### config.mk
export PLATFORM = ihp-sg13g2
export DESIGN_NAME = demod_ctrl
export DESIGN_NICKNAME = d
export VERILOG_FILES = /design/src/rtl/demod_pkg.sv /design/src/rtl/demod_valid_pipe.sv /design/src/rtl/demod_ctrl.sv
export SDC_FILE = /design/constraint.sdc
export NUM_CORES = 1
export LEC_CHECK = 0
export BUFFER_PORTS_ARGS = -buffer_cell sg13g2_buf_2
export CORE_MARGIN = 25
export CORE_UTILIZATION = 55
export CTS_BUF_LIST = sg13g2_buf_8
export DETAILED_ROUTE_END_ITERATION = 10
export GPL_TIMING_DRIVEN = 0
export HOLD_SLACK_MARGIN = 0.1
export PLACE_DENSITY = 0.79
export REMOVE_ABC_BUFFERS = 1
export SKIP_LAST_GASP = 1
export SYNTH_ARGS = -nofsm -noshare
export SYNTH_HDL_FRONTEND = slang
export SYNTH_SLANG_ARGS = --single-unit
### constraint.sdc
create_clock -name clock -period 1.2 [get_ports clock]
set_input_delay 0.12 -clock clock [delete_from_list [all_inputs] [get_ports clock]]
set_output_delay 0.12 -clock clock [all_outputs]
set_load 0.05 [all_outputs]
### src/rtl/demod_pkg.sv
// demod_pkg: shared FSM state type and default sizing for the demodulation sequencer.
package demod_pkg;
    typedef enum logic [2:0] {IDLE, LOAD, RUN, FLUSH, DONE} demod_state_t;
    localparam int DEMOD_NTAPS = 32;
    localparam int DEMOD_COEF_W = 12;
    localparam int DEMOD_DECIM = 8;
    localparam int DEMOD_ADDR_W = $clog2(DEMOD_NTAPS);
    localparam int DEMOD_WARM_W = $clog2(DEMOD_NTAPS + 1);
    localparam int DEMOD_PHASE_W = $clog2(DEMOD_DECIM + 1);
endpackage

### src/rtl/demod_valid_pipe.sv
// demod_valid_pipe: clearable single-bit delay line of DEPTH cycles.
module demod_valid_pipe #(
    parameter int DEPTH = 1
) (
    input  logic clock,
    input  logic rst,
    input  logic clr,
    input  logic d,
    output logic q
);
    logic [DEPTH-1:0] sr;
    always_ff @(posedge clock)
        if (rst || clr) sr <= '0;
        else sr <= DEPTH'({sr, d});
    assign q = sr[DEPTH-1];
endmodule

### src/rtl/demod_ctrl.sv
// demod_ctrl: frame sequencer for mixer -> LPF -> downsampler; optional stall_cnt via DEMOD_CTRL_STATS_EN.
module demod_ctrl
    import demod_pkg::*;
#(
    parameter int NTAPS = DEMOD_NTAPS,
    parameter int COEF_W = DEMOD_COEF_W,
    parameter int DECIM = DEMOD_DECIM,
    parameter int FRAME_LEN = 1497600,
    parameter int MULT_LAT = 1,
    parameter int LPF_LAT = 1
) (
    input  logic                             clock,
    input  logic                             rst,
    input  logic                             start,
    input  logic                             abort,
    input  logic                             coef_valid,
    input  logic [COEF_W-1:0]                coef_data,
    output logic                             coef_ready,
    input  logic                             in_valid,
    output logic                             in_ready,
    output logic                             mult_en,
    output logic                             lpf_en,
    output logic                             lpf_coef_we,
    output logic [$clog2(NTAPS)-1:0]         lpf_coef_addr,
    output logic [COEF_W-1:0]                lpf_coef_data,
    output logic                             ds_en,
    output logic                             out_valid,
    output logic                             busy,
    output logic                             done,
    output logic [$clog2(FRAME_LEN+1)-1:0]   sample_cnt
`ifdef DEMOD_CTRL_STATS_EN
    ,
    output logic [15:0]                      stall_cnt
`endif
);
    localparam int AW = $clog2(NTAPS);
    localparam int CW = $clog2(FRAME_LEN + 1);
    localparam int WW = $clog2(NTAPS + 1);
    localparam int PW = $clog2(DECIM + 1);
    localparam int FL = MULT_LAT + LPF_LAT;
    localparam int FW = $clog2(FL + 1);

    demod_state_t state, nxt;
    logic [AW-1:0] k;
    logic [WW-1:0] w;
    logic [PW-1:0] p, p_nxt;
    logic [FW-1:0] fc;
    logic kill, coef_acc, wr, last, start_acc;

    assign kill = abort && state != IDLE;
    assign start_acc = state == IDLE && start;
    assign coef_ready = state == LOAD;
    assign in_ready = state == RUN;
    assign coef_acc = coef_valid && coef_ready;
    assign wr = coef_acc && !kill;
    assign mult_en = in_valid && in_ready;
    assign last = sample_cnt == CW'(FRAME_LEN - 1);
    assign busy = state != IDLE;
    assign done = state == DONE;
    // Phase is pinned to 0 on the first fully-warm pulse so the first decimated output lands there.
    assign p_nxt = w == WW'(NTAPS - 1) ? '0 :
                   w == WW'(NTAPS) ? (p == PW'(DECIM - 1) ? '0 : p + 1'b1) : p;
    assign ds_en = lpf_en && w >= WW'(NTAPS - 1) && p_nxt == '0;

    always_comb begin
        nxt = state;
        case (state)
            IDLE:    nxt = start ? LOAD : IDLE;
            LOAD:    nxt = coef_acc && k == AW'(NTAPS - 1) ? RUN : LOAD;
            RUN:     nxt = mult_en && last ? FLUSH : RUN;
            FLUSH:   nxt = fc == FW'(FL - 1) ? DONE : FLUSH;
            DONE:    nxt = IDLE;
            default: nxt = IDLE;
        endcase
        if (kill) nxt = IDLE;
    end

    always_ff @(posedge clock)
        if (rst) state <= IDLE;
        else state <= nxt;

    always_ff @(posedge clock)
        if (rst) begin
            k <= '0;
            lpf_coef_we <= 1'b0;
            lpf_coef_addr <= '0;
            lpf_coef_data <= '0;
        end else begin
            lpf_coef_we <= wr;
            lpf_coef_addr <= wr ? k : '0;
            lpf_coef_data <= wr ? coef_data : '0;
            k <= start_acc ? '0 : (wr ? k + 1'b1 : k);
        end

    always_ff @(posedge clock)
        if (rst || start_acc) sample_cnt <= '0;
        else if (mult_en) sample_cnt <= sample_cnt + 1'b1;

    always_ff @(posedge clock)
        if (rst || kill || state == DONE) begin
            w <= '0;
            p <= '0;
        end else if (lpf_en) begin
            w <= w == WW'(NTAPS) ? w : w + 1'b1;
            p <= p_nxt;
        end

    always_ff @(posedge clock)
        if (rst || mult_en) fc <= '0;
        else if (state == FLUSH) fc <= fc + 1'b1;

    demod_valid_pipe #(.DEPTH(MULT_LAT)) u_mult_pipe (
        .clock(clock), .rst(rst), .clr(kill), .d(mult_en), .q(lpf_en)
    );

    demod_valid_pipe #(.DEPTH(LPF_LAT)) u_lpf_pipe (
        .clock(clock), .rst(rst), .clr(kill), .d(ds_en), .q(out_valid)
    );

`ifdef DEMOD_CTRL_STATS_EN
    always_ff @(posedge clock)
        if (rst || start_acc) stall_cnt <= '0;
        else if (state == RUN && !in_valid && stall_cnt != 16'hFFFF) stall_cnt <= stall_cnt + 1'b1;
`endif
endmodule

==> results of run 1 <==
## repair_timing
action	CTS	global route
hold buffers	13	0
gates resized for setup	19	23
hold endpoints to repair	15	0
setup buffers	18	15
endpoints found under the setup margin	36	35
pin swaps	12	12
## through the flow
stage	util (%)	total power, mW	cells	worst slack [ps]
after global placement	66.6	2.90	399	-614
after global routing	79.0	4.67	478	-227
after CTS	76.6	4.54	463	-113
after floorplan	-	2.86	335	-260
final	79.0	4.54	478	-181
after detailed placement	67.6	2.91	412	-275
## final timing paths
check	cells after the start	from	slack, ps	endpoint
worst max-delay path	7	w[1]	-180	ds_en
worst min register to register	1	u_mult_pipe.q	280	u_lpf_pipe.q
worst min-delay path	3	abort	170	u_mult_pipe.q
worst max register to register	6	sample_cnt[7]	50	sample_cnt[15]
## flip-flops by register name (all words and copies together), names as in the netlist
register and count:
fc 2, k 5, lpf_coef_addr 5, lpf_coef_data 12
lpf_coef_we 1, p 4, sample_cnt 21, state 3
u_lpf_pipe.q 1, u_mult_pipe.q 1, w 6
## Yosys cell counts, types with 4 or more instances
cell and count:
sg13g2_nor3_1 18, sg13g2_a21oi_1 10, sg13g2_nor2_1 45, sg13g2_nand2_1 14, sg13g2_nand2b_1 6, sg13g2_xnor2_1 17, sg13g2_dfrbpq_1 61, sg13g2_or2_1 4
sg13g2_o21ai_1 7, sg13g2_and2_1 22, sg13g2_nand4_1 11, sg13g2_inv_1 12, sg13g2_nor4_2 6, sg13g2_buf_2 4, sg13g2_nand3_1 8, sg13g2_xor2_1 13
## tightest hold or removal path, cell delays in order
cell            delay, ps
sg13g2_buf_2           70
sg13g2_a21oi_2         80
sg13g2_and2_1          80
## cells by family after synthesis
kind of cell	synth area share [%]
AO/OA/AOI/OAI	3.85
XOR/XNOR	8.24
buffers and inverters	4.36
flip-flops	56.6
other	0.137
AND/OR/NAND/NOR	26.8
## per-layer routing
layer   track usage (%)  vias up  share of wire (%)
Metal5                0        -              0.017
Metal4                0        2                3.1
Metal3             10.2       72                 39
Metal2             18.9     1131                 58
Metal1                -     1335                  -
## power by group through the flow
| stage | sequential [mW] | combinational, mW | clock [mW] |
|---|---|---|---|
| floorplan | 2.80 | 0.0548 | 0 |
| global placement | 2.79 | 0.102 | 0 |
| detailed placement | 2.79 | 0.117 | 0 |
| finish | 2.77 | 0.163 | 1.61 |
| global route | 2.77 | 0.178 | 1.72 |
| CTS | 2.77 | 0.149 | 1.62 |
## area by class of cell
class                      count  share of cell area [%]
multi-input combinational    201                    29.4
clock inverter                 3                   0.224
clock buffer                  17                    5.51
sequential                    61                    41.3
inverter                      12                   0.898
timing repair buffer         123                    16.6
tie                           61                    6.08
==> flow_metrics.env, run 1 <==
export IMPL_run_status="complete, but fails checks"
export IMPL_failed_checks="max-fanout violations, negative setup slack"
export IMPL_worst_endpoint_arrival_ps=1260
export IMPL_gp_routability_congestion=0.536
export IMPL_synth_distinct_cells=35
export IMPL_nNetsFinal=495
export IMPL_design_area_mm2=0.00728
export IMPL_clock_sinks=61
export IMPL_antenna_found_initial=0
export IMPL_cts_root_buffer="sg13g2_buf_8"
export IMPL_clock_tree_from_tritoncts="done"
export IMPL_setup_viol=1
export IMPL_placement_io_buffers=64
export IMPL_metal2_length_mm=6.60
export IMPL_floorplan_rows=25
export IMPL_power_frac_clock_pct=35.5
export IMPL_timing_final_max_slew_violations=0
export IMPL_dpl_instance_area_mm2=0.00623
export IMPL_setup_worst_path_start_class="flip-flop"
export IMPL_timing_critical_path_slowest_cell_delay_ps=200
export IMPL_layout_worst_path_cycle_share_pct=115
export IMPL_fin_worst_hold_slack_ps=171
export IMPL_finalWorstPathRequiredPeriod_ps=1380
export IMPL_taps=0
export IMPL_antenna_left=0
export IMPL_min_path_type="in -> reg"
export IMPL_critical_path_slowest_cell="sg13g2_dfrbpq_2"
export IMPL_cp_top_family="simple AND/OR/NAND/NOR gates"
export IMPL_metal3_length_mm=4.49
export IMPL_drt_vias_per_instance=5.31
export IMPL_power_net_switching_mw=0.678
export IMPL_power_per_cell_area_mw_per_mm2=624
export IMPL_worst_slew_pin_slew_ps=181
export IMPL_drc=0
export IMPL_combinational_share_of_power_pct=3.6
export IMPL_floorplan_core_area_mm2=0.00921
export IMPL_internal_power_mw=3.87
export IMPL_first_pass_grt_wire_length_mm=16.8
export IMPL_synth_yosys_seq_area_share_pct=56.6
export IMPL_yosysWarningCount=1
export IMPL_clock_path_buffers=2
export IMPL_tritoncts_num_buffers=17
export IMPL_clkLatencyLatePin_ps=220
export IMPL_critPathBufInv=2
export IMPL_relSlewSlack_pct=92.8
export IMPL_area_sequential_mm2=0.00301
export IMPL_die_x_extent_um=148
export IMPL_register_bit_total_from_synthesis=61
export IMPL_path_cells="or2_1 > nor4_2 > buf_2 > nor3_2 > nand2b_1 > and3_1 > buf_8"
export IMPL_synthesis_area_mm2=0.00528
export IMPL_fin_worst_skew_ps=3.70
export IMPL_grt_total_usage_pct=7.00
export IMPL_seqPwrFrac_pct=60.9
export IMPL_drt_total_wl_mm=11.4
export IMPL_multiInputGateArea_mm2=0.00214
export IMPL_end_kind="output port"
export IMPL_timing_hold_violations_final=0
export IMPL_detailedRoute_firstIterationViolations=196
export IMPL_worst_ep_required_time_ps=1080
export IMPL_unrepaired_setup_endpoints_after_global_routing="yes"
export IMPL_synthDominantCellAreaShare_pct=56.6
export IMPL_wl_metal4_um=353
export IMPL_dr_pass1_iters=4
export IMPL_start_util_pct=57.4
export IMPL_detailroute_via_count=2540
export IMPL_layout_filler_cells=332
export IMPL_area_growth_synth_to_final_pct=37.8
export IMPL_final_setup_worst_slack_ps=-181
export IMPL_grt_overflow_total=0
export IMPL_critical_path_peak_fanout=4
export IMPL_detailedPlacementHpwl_mm=7.54
export IMPL_grt_pass1_vias=2450
export IMPL_mostFrequentLayoutCells="71 x sg13g2_buf_2, 61 x sg13g2_tiehi, 51 x sg13g2_dfrbpq_1"
export IMPL_design_die_area_mm2=0.0219
export IMPL_syn_instance_count=285
export IMPL_die_y_um=148
export IMPL_ir_drop_mv=6.03
export IMPL_post_drt_wl_per_cell_um=24.0
export IMPL_yosys_area_top_type="sg13g2_dfrbpq_1"
export IMPL_maxClockFrequency_mhz=724
export IMPL_critical_path_class="reg -> out"
export IMPL_synth_flop_type="sg13g2_dfrbpq_1"
export IMPL_tns_ps=-181
export IMPL_p_leak_nw=177
export IMPL_swShare_pct=14.9
export IMPL_commonest_non_fill_non_tap_cell_in_the_layout="sg13g2_buf_2"
export IMPL_drv_fanout=1
export IMPL_clk_pin_slew_worst_paths_ps=30
export IMPL_drv_max_cap_violation_count=0
export IMPL_design_portCount=65
export IMPL_num_antenna_cells=0
export IMPL_grt_max_degree=17
export IMPL_drive_gt1_share_pct=26.6
export IMPL_htree_levels=4
export IMPL_avgSynthCellArea_um2=18.5
export IMPL_top_post_synthesis_cells_by_area="sg13g2_dfrbpq_1 57%, sg13g2_nor2_1 6.2%, sg13g2_xnor2_1 4.7%, sg13g2_and2_1 3.8%, sg13g2_xor2_1 3.6%"
Note: power is estimated with default switching activity, not from simulation.
==> inputs of run 2 (changes only) <==
- BUFFER_PORTS_ARGS: -buffer_cell sg13g2_buf_2 -> default
- DONT_BUFFER_PORTS: default -> 1
- PLACE_DENSITY: 0.79 -> 0.71
==> run 2 against run 1 <==
Net effect:
- the run still ends with max-fanout violations, negative setup slack unresolved
- combinational power shrank 13%
- design area shrank 3.3%
- core utilization shrank 2.6 points
- wire length shrank 9.5%
- largest power group unchanged
- highest routed layer is now Metal4
==> flow_metrics.env, run 2 (same netlist as run 1, synthesis figures left out) <==
export IMPL_die_x_extent_um=148
export IMPL_p_leak_nw=183
export IMPL_grt_pass1_vias=2266
export IMPL_start_util_pct=57.4
export IMPL_drive_gt1_share_pct=24.1
export IMPL_grt_max_degree=17
export IMPL_floorplan_rows=25
export IMPL_tns_ps=-943
export IMPL_reg_top3="sample_cnt x21, lpf_coef_data x12, w x6"
export IMPL_grt_overflow_total=0
export IMPL_end_kind="output port"
export IMPL_layout_filler_cells=385
export IMPL_drc=0
export IMPL_worst_slew_pin_slew_ps=522
export IMPL_antenna_left=0
export IMPL_die_y_um=148
export IMPL_cts_root_buffer="sg13g2_buf_8"
export IMPL_clock_sinks=61
export IMPL_reg_to_reg_endpoint="sample_cnt[15]"
export IMPL_final_setup_worst_slack_ps=-130
export IMPL_power_per_cell_area_mw_per_mm2=641
export IMPL_ir_drop_mv=5.35
export IMPL_drt_total_wl_mm=10.4
export IMPL_critical_path_class="reg -> out"
export IMPL_min_to="state[1]"
export IMPL_critical_path_peak_fanout=4
export IMPL_drv_fanout=1
export IMPL_setup_worst_path_start_class="flip-flop"
export IMPL_mostFrequentLayoutCells="61 x sg13g2_tiehi, 41 x sg13g2_nor2_1, 40 x sg13g2_dfrbpq_1"
export IMPL_commonest_non_fill_non_tap_cell_in_the_layout="sg13g2_tiehi"
export IMPL_timing_hold_worst_path_depth=4
export IMPL_clk_pin_slew_worst_paths_ps=30
export IMPL_unrepaired_setup_endpoints_after_global_routing="yes"
export IMPL_largest_register="sample_cnt"
export IMPL_floorplan_core_area_mm2=0.00921
export IMPL_clock_tree_from_tritoncts="done"
export IMPL_drt_vias_per_instance=5.38
export IMPL_num_antenna_cells=0
export IMPL_drv_max_cap_violation_count=0
export IMPL_cp_top_family="simple AND/OR/NAND/NOR gates"
export IMPL_min_path_type="in -> reg"
export IMPL_worst_hold_startpoint="coef_valid"
export IMPL_timing_hold_violations_final=0
export IMPL_antenna_found_initial=0
export IMPL_detailedPlacementHpwl_mm=6.81
export IMPL_place_worst_setup_slack_ps=-422
export IMPL_finalWorstPathRequiredPeriod_ps=1330
export IMPL_dr_pass1_iters=4
export IMPL_design_die_area_mm2=0.0219
export IMPL_worst_endpoint_arrival_ps=1210
export IMPL_run_status="complete, but fails checks"
export IMPL_layout_worst_path_cycle_share_pct=111
export IMPL_htree_levels=4
export IMPL_first_pass_grt_wire_length_mm=15.5
export IMPL_clock_path_buffers=2
export IMPL_failed_checks="max-fanout violations, negative setup slack"
export IMPL_ff2ff_setup_slack_ps=-110
export IMPL_largest_reg_flops=21
export IMPL_gp_routability_congestion=0.523
export IMPL_detailroute_via_count=2322
export IMPL_post_drt_wl_per_cell_um=24.0
export IMPL_critPathBufInv=2
export IMPL_clkLatencyLatePin_ps=220
export IMPL_fin_worst_skew_ps=3.08
export IMPL_path_cells="or2_1 > nor4_2 > buf_2 > buf_1 > nor3_1 > nand2b_1 > and3_2"
export IMPL_worst_ep_required_time_ps=1080
export IMPL_relSlewSlack_pct=79.2
export IMPL_taps=0
export IMPL_tritoncts_num_buffers=17
export IMPL_timing_final_max_slew_violations=0
export IMPL_r2r_cells=7
export IMPL_design_portCount=65
export IMPL_placement_io_buffers=0
export IMPL_maxClockFrequency_mhz=752
export IMPL_timing_critical_path_slowest_cell_delay_ps=190
export IMPL_nNetsFinal=449
export IMPL_critical_path_slowest_cell="sg13g2_dfrbpq_2"
export IMPL_critical_path_reg2reg_startpoint="sample_cnt[0]"
export IMPL_area_growth_synth_to_final_pct=33.2
export IMPL_detailedRoute_firstIterationViolations=192
export IMPL_grt_total_usage_pct=6.59
export IMPL_setup_viol=19
run 2: cell types whose count changed in the layout (fill, tap and decap cells not counted), sizes merged:
cell	change
buf	-47
dlygate4sd3	+1
run 2: stage by stage:
| stage | power, mW | util, % | instances | hold slack, ps | instance area [um2] |
|---|---|---|---|---|---|
| final | 4.51 | 76.4 | 432 | 109 | 7040 |
| after global routing | 4.66 | 76.4 | 432 | 119 | 7040 |
| after CTS | 4.52 | 74.1 | 419 | 103 | 6820 |
| after detailed placement | 2.88 | 61.3 | 348 | 182 | 5650 |
| after global placement | 2.87 | 60.3 | 335 | 180 | 5550 |
| after floorplan | 2.86 | - | 335 | 176 | 5550 |
run 2: worst max path at each step:
| stage | startpoint | endpoint | depth (start not counted) |
|---|---|---|---|
| floorplan | state[0] | k[0] | 3 |
| CTS | w[4] | ds_en | 7 |
| global placement | state[0] | sample_cnt[14] | 3 |
| global route | sample_cnt[0] | sample_cnt[15] | 7 |
| detailed placement | sample_cnt[0] | sample_cnt[17] | 7 |
| finish | w[3] | ds_en | 7 |
run 2: timing repair:
item / CTS / global route
endpoints found under the setup margin: 56 / 44
hold buffers: 14 / 0
pin swaps: 21 / 29
setup buffers: 41 / 20
gates resized for setup: 60 / 33
hold endpoints to repair: 20 / 0
run 2: worst min-delay path: stages:
cell and delay, ps:
sg13g2_nand4_1 40, sg13g2_nor3_1 40, sg13g2_a21oi_1 50, sg13g2_nor3_1 40
run 2: power by group:
part	total (mW)	internal [mW]	switching (mW)
Sequential	2.78	2.77	0.0119
Clock	1.59	1.03	0.555
Combinational	0.142	0.0617	0.0807
run 2: routing by layer:
layer   track usage [%]  wire length (um)  up-vias  part of all wire, %
Metal1                -                 -     1240                    -
Metal2             17.6              5850     1034                   56
Metal3             9.34              4230       48                   41
Metal4            0.400               288        0                  2.8
Metal5                0                 0        -                    0
run 2: final cells by class:
cell class | instances | area (um2) | share of cell area, %
clock inverter | 3 | 16.3 | 0.232
sequential | 61 | 3030 | 43.0
tie | 61 | 443 | 6.29
clock buffer | 17 | 401 | 5.70
timing repair buffer | 77 | 894 | 12.7
inverter | 12 | 65.3 | 0.928
multi-input combinational | 201 | 2190 | 31.1
==> inputs of run 3 (changes only) <==
- REMOVE_ABC_BUFFERS: 1 -> default
==> run 3 against run 2 <==
Net effect:
- the flow still finishes with violations (max-fanout violations, negative setup slack)
- sequential share of layout area is 2.6 points lower
- clock power is 6% higher
- first-iteration DRC count is 5.2% higher
- power is 3.2% higher
==> flow_metrics.env, run 3 (same netlist as run 1, synthesis figures left out) <==
export IMPL_num_antenna_cells=0
export IMPL_reg_top3="sample_cnt x21, lpf_coef_data x12, w x6"
export IMPL_grt_max_degree=17
export IMPL_placement_io_buffers=0
export IMPL_fin_worst_skew_ps=5.40
export IMPL_critical_path_class="reg -> reg"
export IMPL_failed_checks="max-fanout violations, negative setup slack"
export IMPL_design_area_mm2=0.00749
export IMPL_start_util_pct=57.4
export IMPL_detailroute_via_count=2489
export IMPL_power_per_cell_area_mw_per_mm2=621
export IMPL_dr_pass1_iters=4
export IMPL_drv_max_cap_violation_count=0
export IMPL_min_path_type="in -> reg"
export IMPL_commonest_non_fill_non_tap_cell_in_the_layout="sg13g2_tiehi"
export IMPL_clock_tree_from_tritoncts="done"
export IMPL_worst_endpoint_arrival_ps=1480
export IMPL_timing_critical_path_slowest_cell_delay_ps=200
export IMPL_cp_common_cell="sg13g2_buf_8"
export IMPL_grt_pass1_vias=2518
export IMPL_clock_path_buffers=2
export IMPL_combinational_share_of_power_pct=4.1
export IMPL_drt_total_wl_mm=11.7
export IMPL_layout_worst_path_cycle_share_pct=117
export IMPL_taps=0
export IMPL_htree_levels=4
export IMPL_worst_slew_pin_slew_ps=530
export IMPL_run_status="complete, but fails checks"
export IMPL_tritoncts_num_buffers=17
export IMPL_first_pass_grt_wire_length_mm=17.5
export IMPL_drv_fanout=1
export IMPL_ir_drop_mv=5.48
export IMPL_power_frac_clock_pct=36.1
export IMPL_setup_viol=40
export IMPL_swShare_pct=15.6
export IMPL_relSlewSlack_pct=78.9
export IMPL_nNetsFinal=467
export IMPL_critical_path_peak_fanout=4
export IMPL_clkLatencyLatePin_ps=230
export IMPL_clk_pin_slew_worst_paths_ps=30
export IMPL_cp_top_family="simple AND/OR/NAND/NOR gates"
export IMPL_critical_path_slowest_cell="sg13g2_dfrbpq_2"
export IMPL_drt_vias_per_instance=5.40
export IMPL_antenna_found_initial=0
export IMPL_place_worst_setup_slack_ps=-420
export IMPL_worst_ep_required_time_ps=1280
export IMPL_detailedPlacementHpwl_mm=7.03
export IMPL_antenna_left=0
export IMPL_design_portCount=65
export IMPL_seqPwrFrac_pct=59.7
export IMPL_die_y_um=148
export IMPL_maxClockFrequency_mhz=714
export IMPL_mostFrequentLayoutCells="61 x sg13g2_tiehi, 47 x sg13g2_buf_1, 38 x sg13g2_dfrbpq_1"
export IMPL_p_leak_nw=170
export IMPL_largest_register="sample_cnt"
export IMPL_layout_filler_cells=321
export IMPL_detailedRoute_firstIterationViolations=202
export IMPL_unrepaired_setup_endpoints_after_global_routing="yes"
export IMPL_timing_final_max_slew_violations=0
export IMPL_design_die_area_mm2=0.0219
export IMPL_timing_hold_violations_final=0
export IMPL_final_core_utilization_pct=81.4
export IMPL_post_drt_wl_per_cell_um=25.4
export IMPL_drive_gt1_share_pct=25.2
export IMPL_gp_routability_congestion=0.510
export IMPL_final_setup_worst_slack_ps=-200
export IMPL_dpl_instance_area_mm2=0.00580
export IMPL_die_x_extent_um=148
export IMPL_floorplan_rows=25
export IMPL_finalWorstPathRequiredPeriod_ps=1400
export IMPL_grt_overflow_total=0
export IMPL_floorplan_core_area_mm2=0.00921
export IMPL_end_kind="flip-flop"
export IMPL_drc=0
export IMPL_setup_worst_path_start_class="flip-flop"
export IMPL_largest_reg_flops=21
export IMPL_tns_ps=-4300
export IMPL_area_growth_synth_to_final_pct=41.9
export IMPL_critPathBufInv=5
export IMPL_grt_total_usage_pct=7.46
export IMPL_clock_sinks=61
export IMPL_cts_root_buffer="sg13g2_buf_8"
export IMPL_internal_power_mw=3.93
export IMPL_power_net_switching_mw=0.727
export IMPL_path_cells="buf_8 > nand2b_2 > buf_8 > buf_8 > buf_8 > buf_1 > nor4_2 > and3_1 > a221oi_1 > nor3_1"
==> run 3: path summary, 6_finish.rpt <==
check / from / end / slack [ps] / cells after the start
max: state[1] / state[0] / -200 / 10
min: abort / p[0] / 140 / 4
max reg2reg: state[1] / state[0] / -200 / 10
min reg2reg: p[3] / p[3] / 300 / 2
==> run 3: worst reg2reg max path, stage by stage, from the launching register on <==
cell and delay (ps):
sg13g2_dfrbpq_2 200, sg13g2_buf_8 80, sg13g2_nand2b_2 60, sg13g2_buf_8 90, sg13g2_buf_8 70, sg13g2_buf_8 70, sg13g2_buf_1 70, sg13g2_nor4_2 190
sg13g2_and3_1 190, sg13g2_a221oi_1 100, sg13g2_nor3_1 150
==> run 3: power groups by stage <==
stage	clock (mW)	combinational, mW	sequential (mW)
2_1_floorplan	0	0.0669	2.80
3_3_place_gp	0	0.0807	2.80
3_5_place_dp	0	0.0871	2.80
4_1_cts	1.70	0.177	2.78
5_1_grt	1.81	0.209	2.78
6_report	1.68	0.193	2.78
==> run 3: layout make-up <==
class	instances	area (um2)	share of cell area, %
multi-input combinational	201	2230	29.7
tie	61	443	5.91
clock buffer	17	401	5.35
inverter	12	67.1	0.896
sequential	61	3030	40.4
clock inverter	14	76.2	1.02
buffer	8	171	2.28
timing repair buffer	87	1080	14.4
==> run 3: metrics by stage <==
stage	cells	total power, mW	hold WS, ps
2_1_floorplan	345	2.87	176
3_3_place_gp	345	2.88	181
3_5_place_dp	353	2.89	182
4_1_cts	449	4.66	115
5_1_grt	461	4.80	138
6_report	461	4.66	139
==> run 3: metal layers <==
| layer | routed length (um) | track usage (%) | up-vias |
|---|---|---|---|
| Metal1 | - | - | 1287 |
| Metal2 | 6840 | 20.8 | 1117 |
| Metal3 | 4310 | 9.78 | 85 |
| Metal4 | 567 | 0.674 | 0 |
| Metal5 | 0 | 0 | - |
==> run 3: what timing repair did <==
| action | CTS | global route |
|---|---|---|
| cloned | 0 | 0 |
| endpoints found under the hold margin | 19 | 0 |
| hold buffers | 16 | 0 |
| pin swaps | 32 | 35 |
| setup buffers | 51 | 19 |
| endpoints found under the setup margin | 51 | 50 |
| gates resized for setup | 62 | 33 |
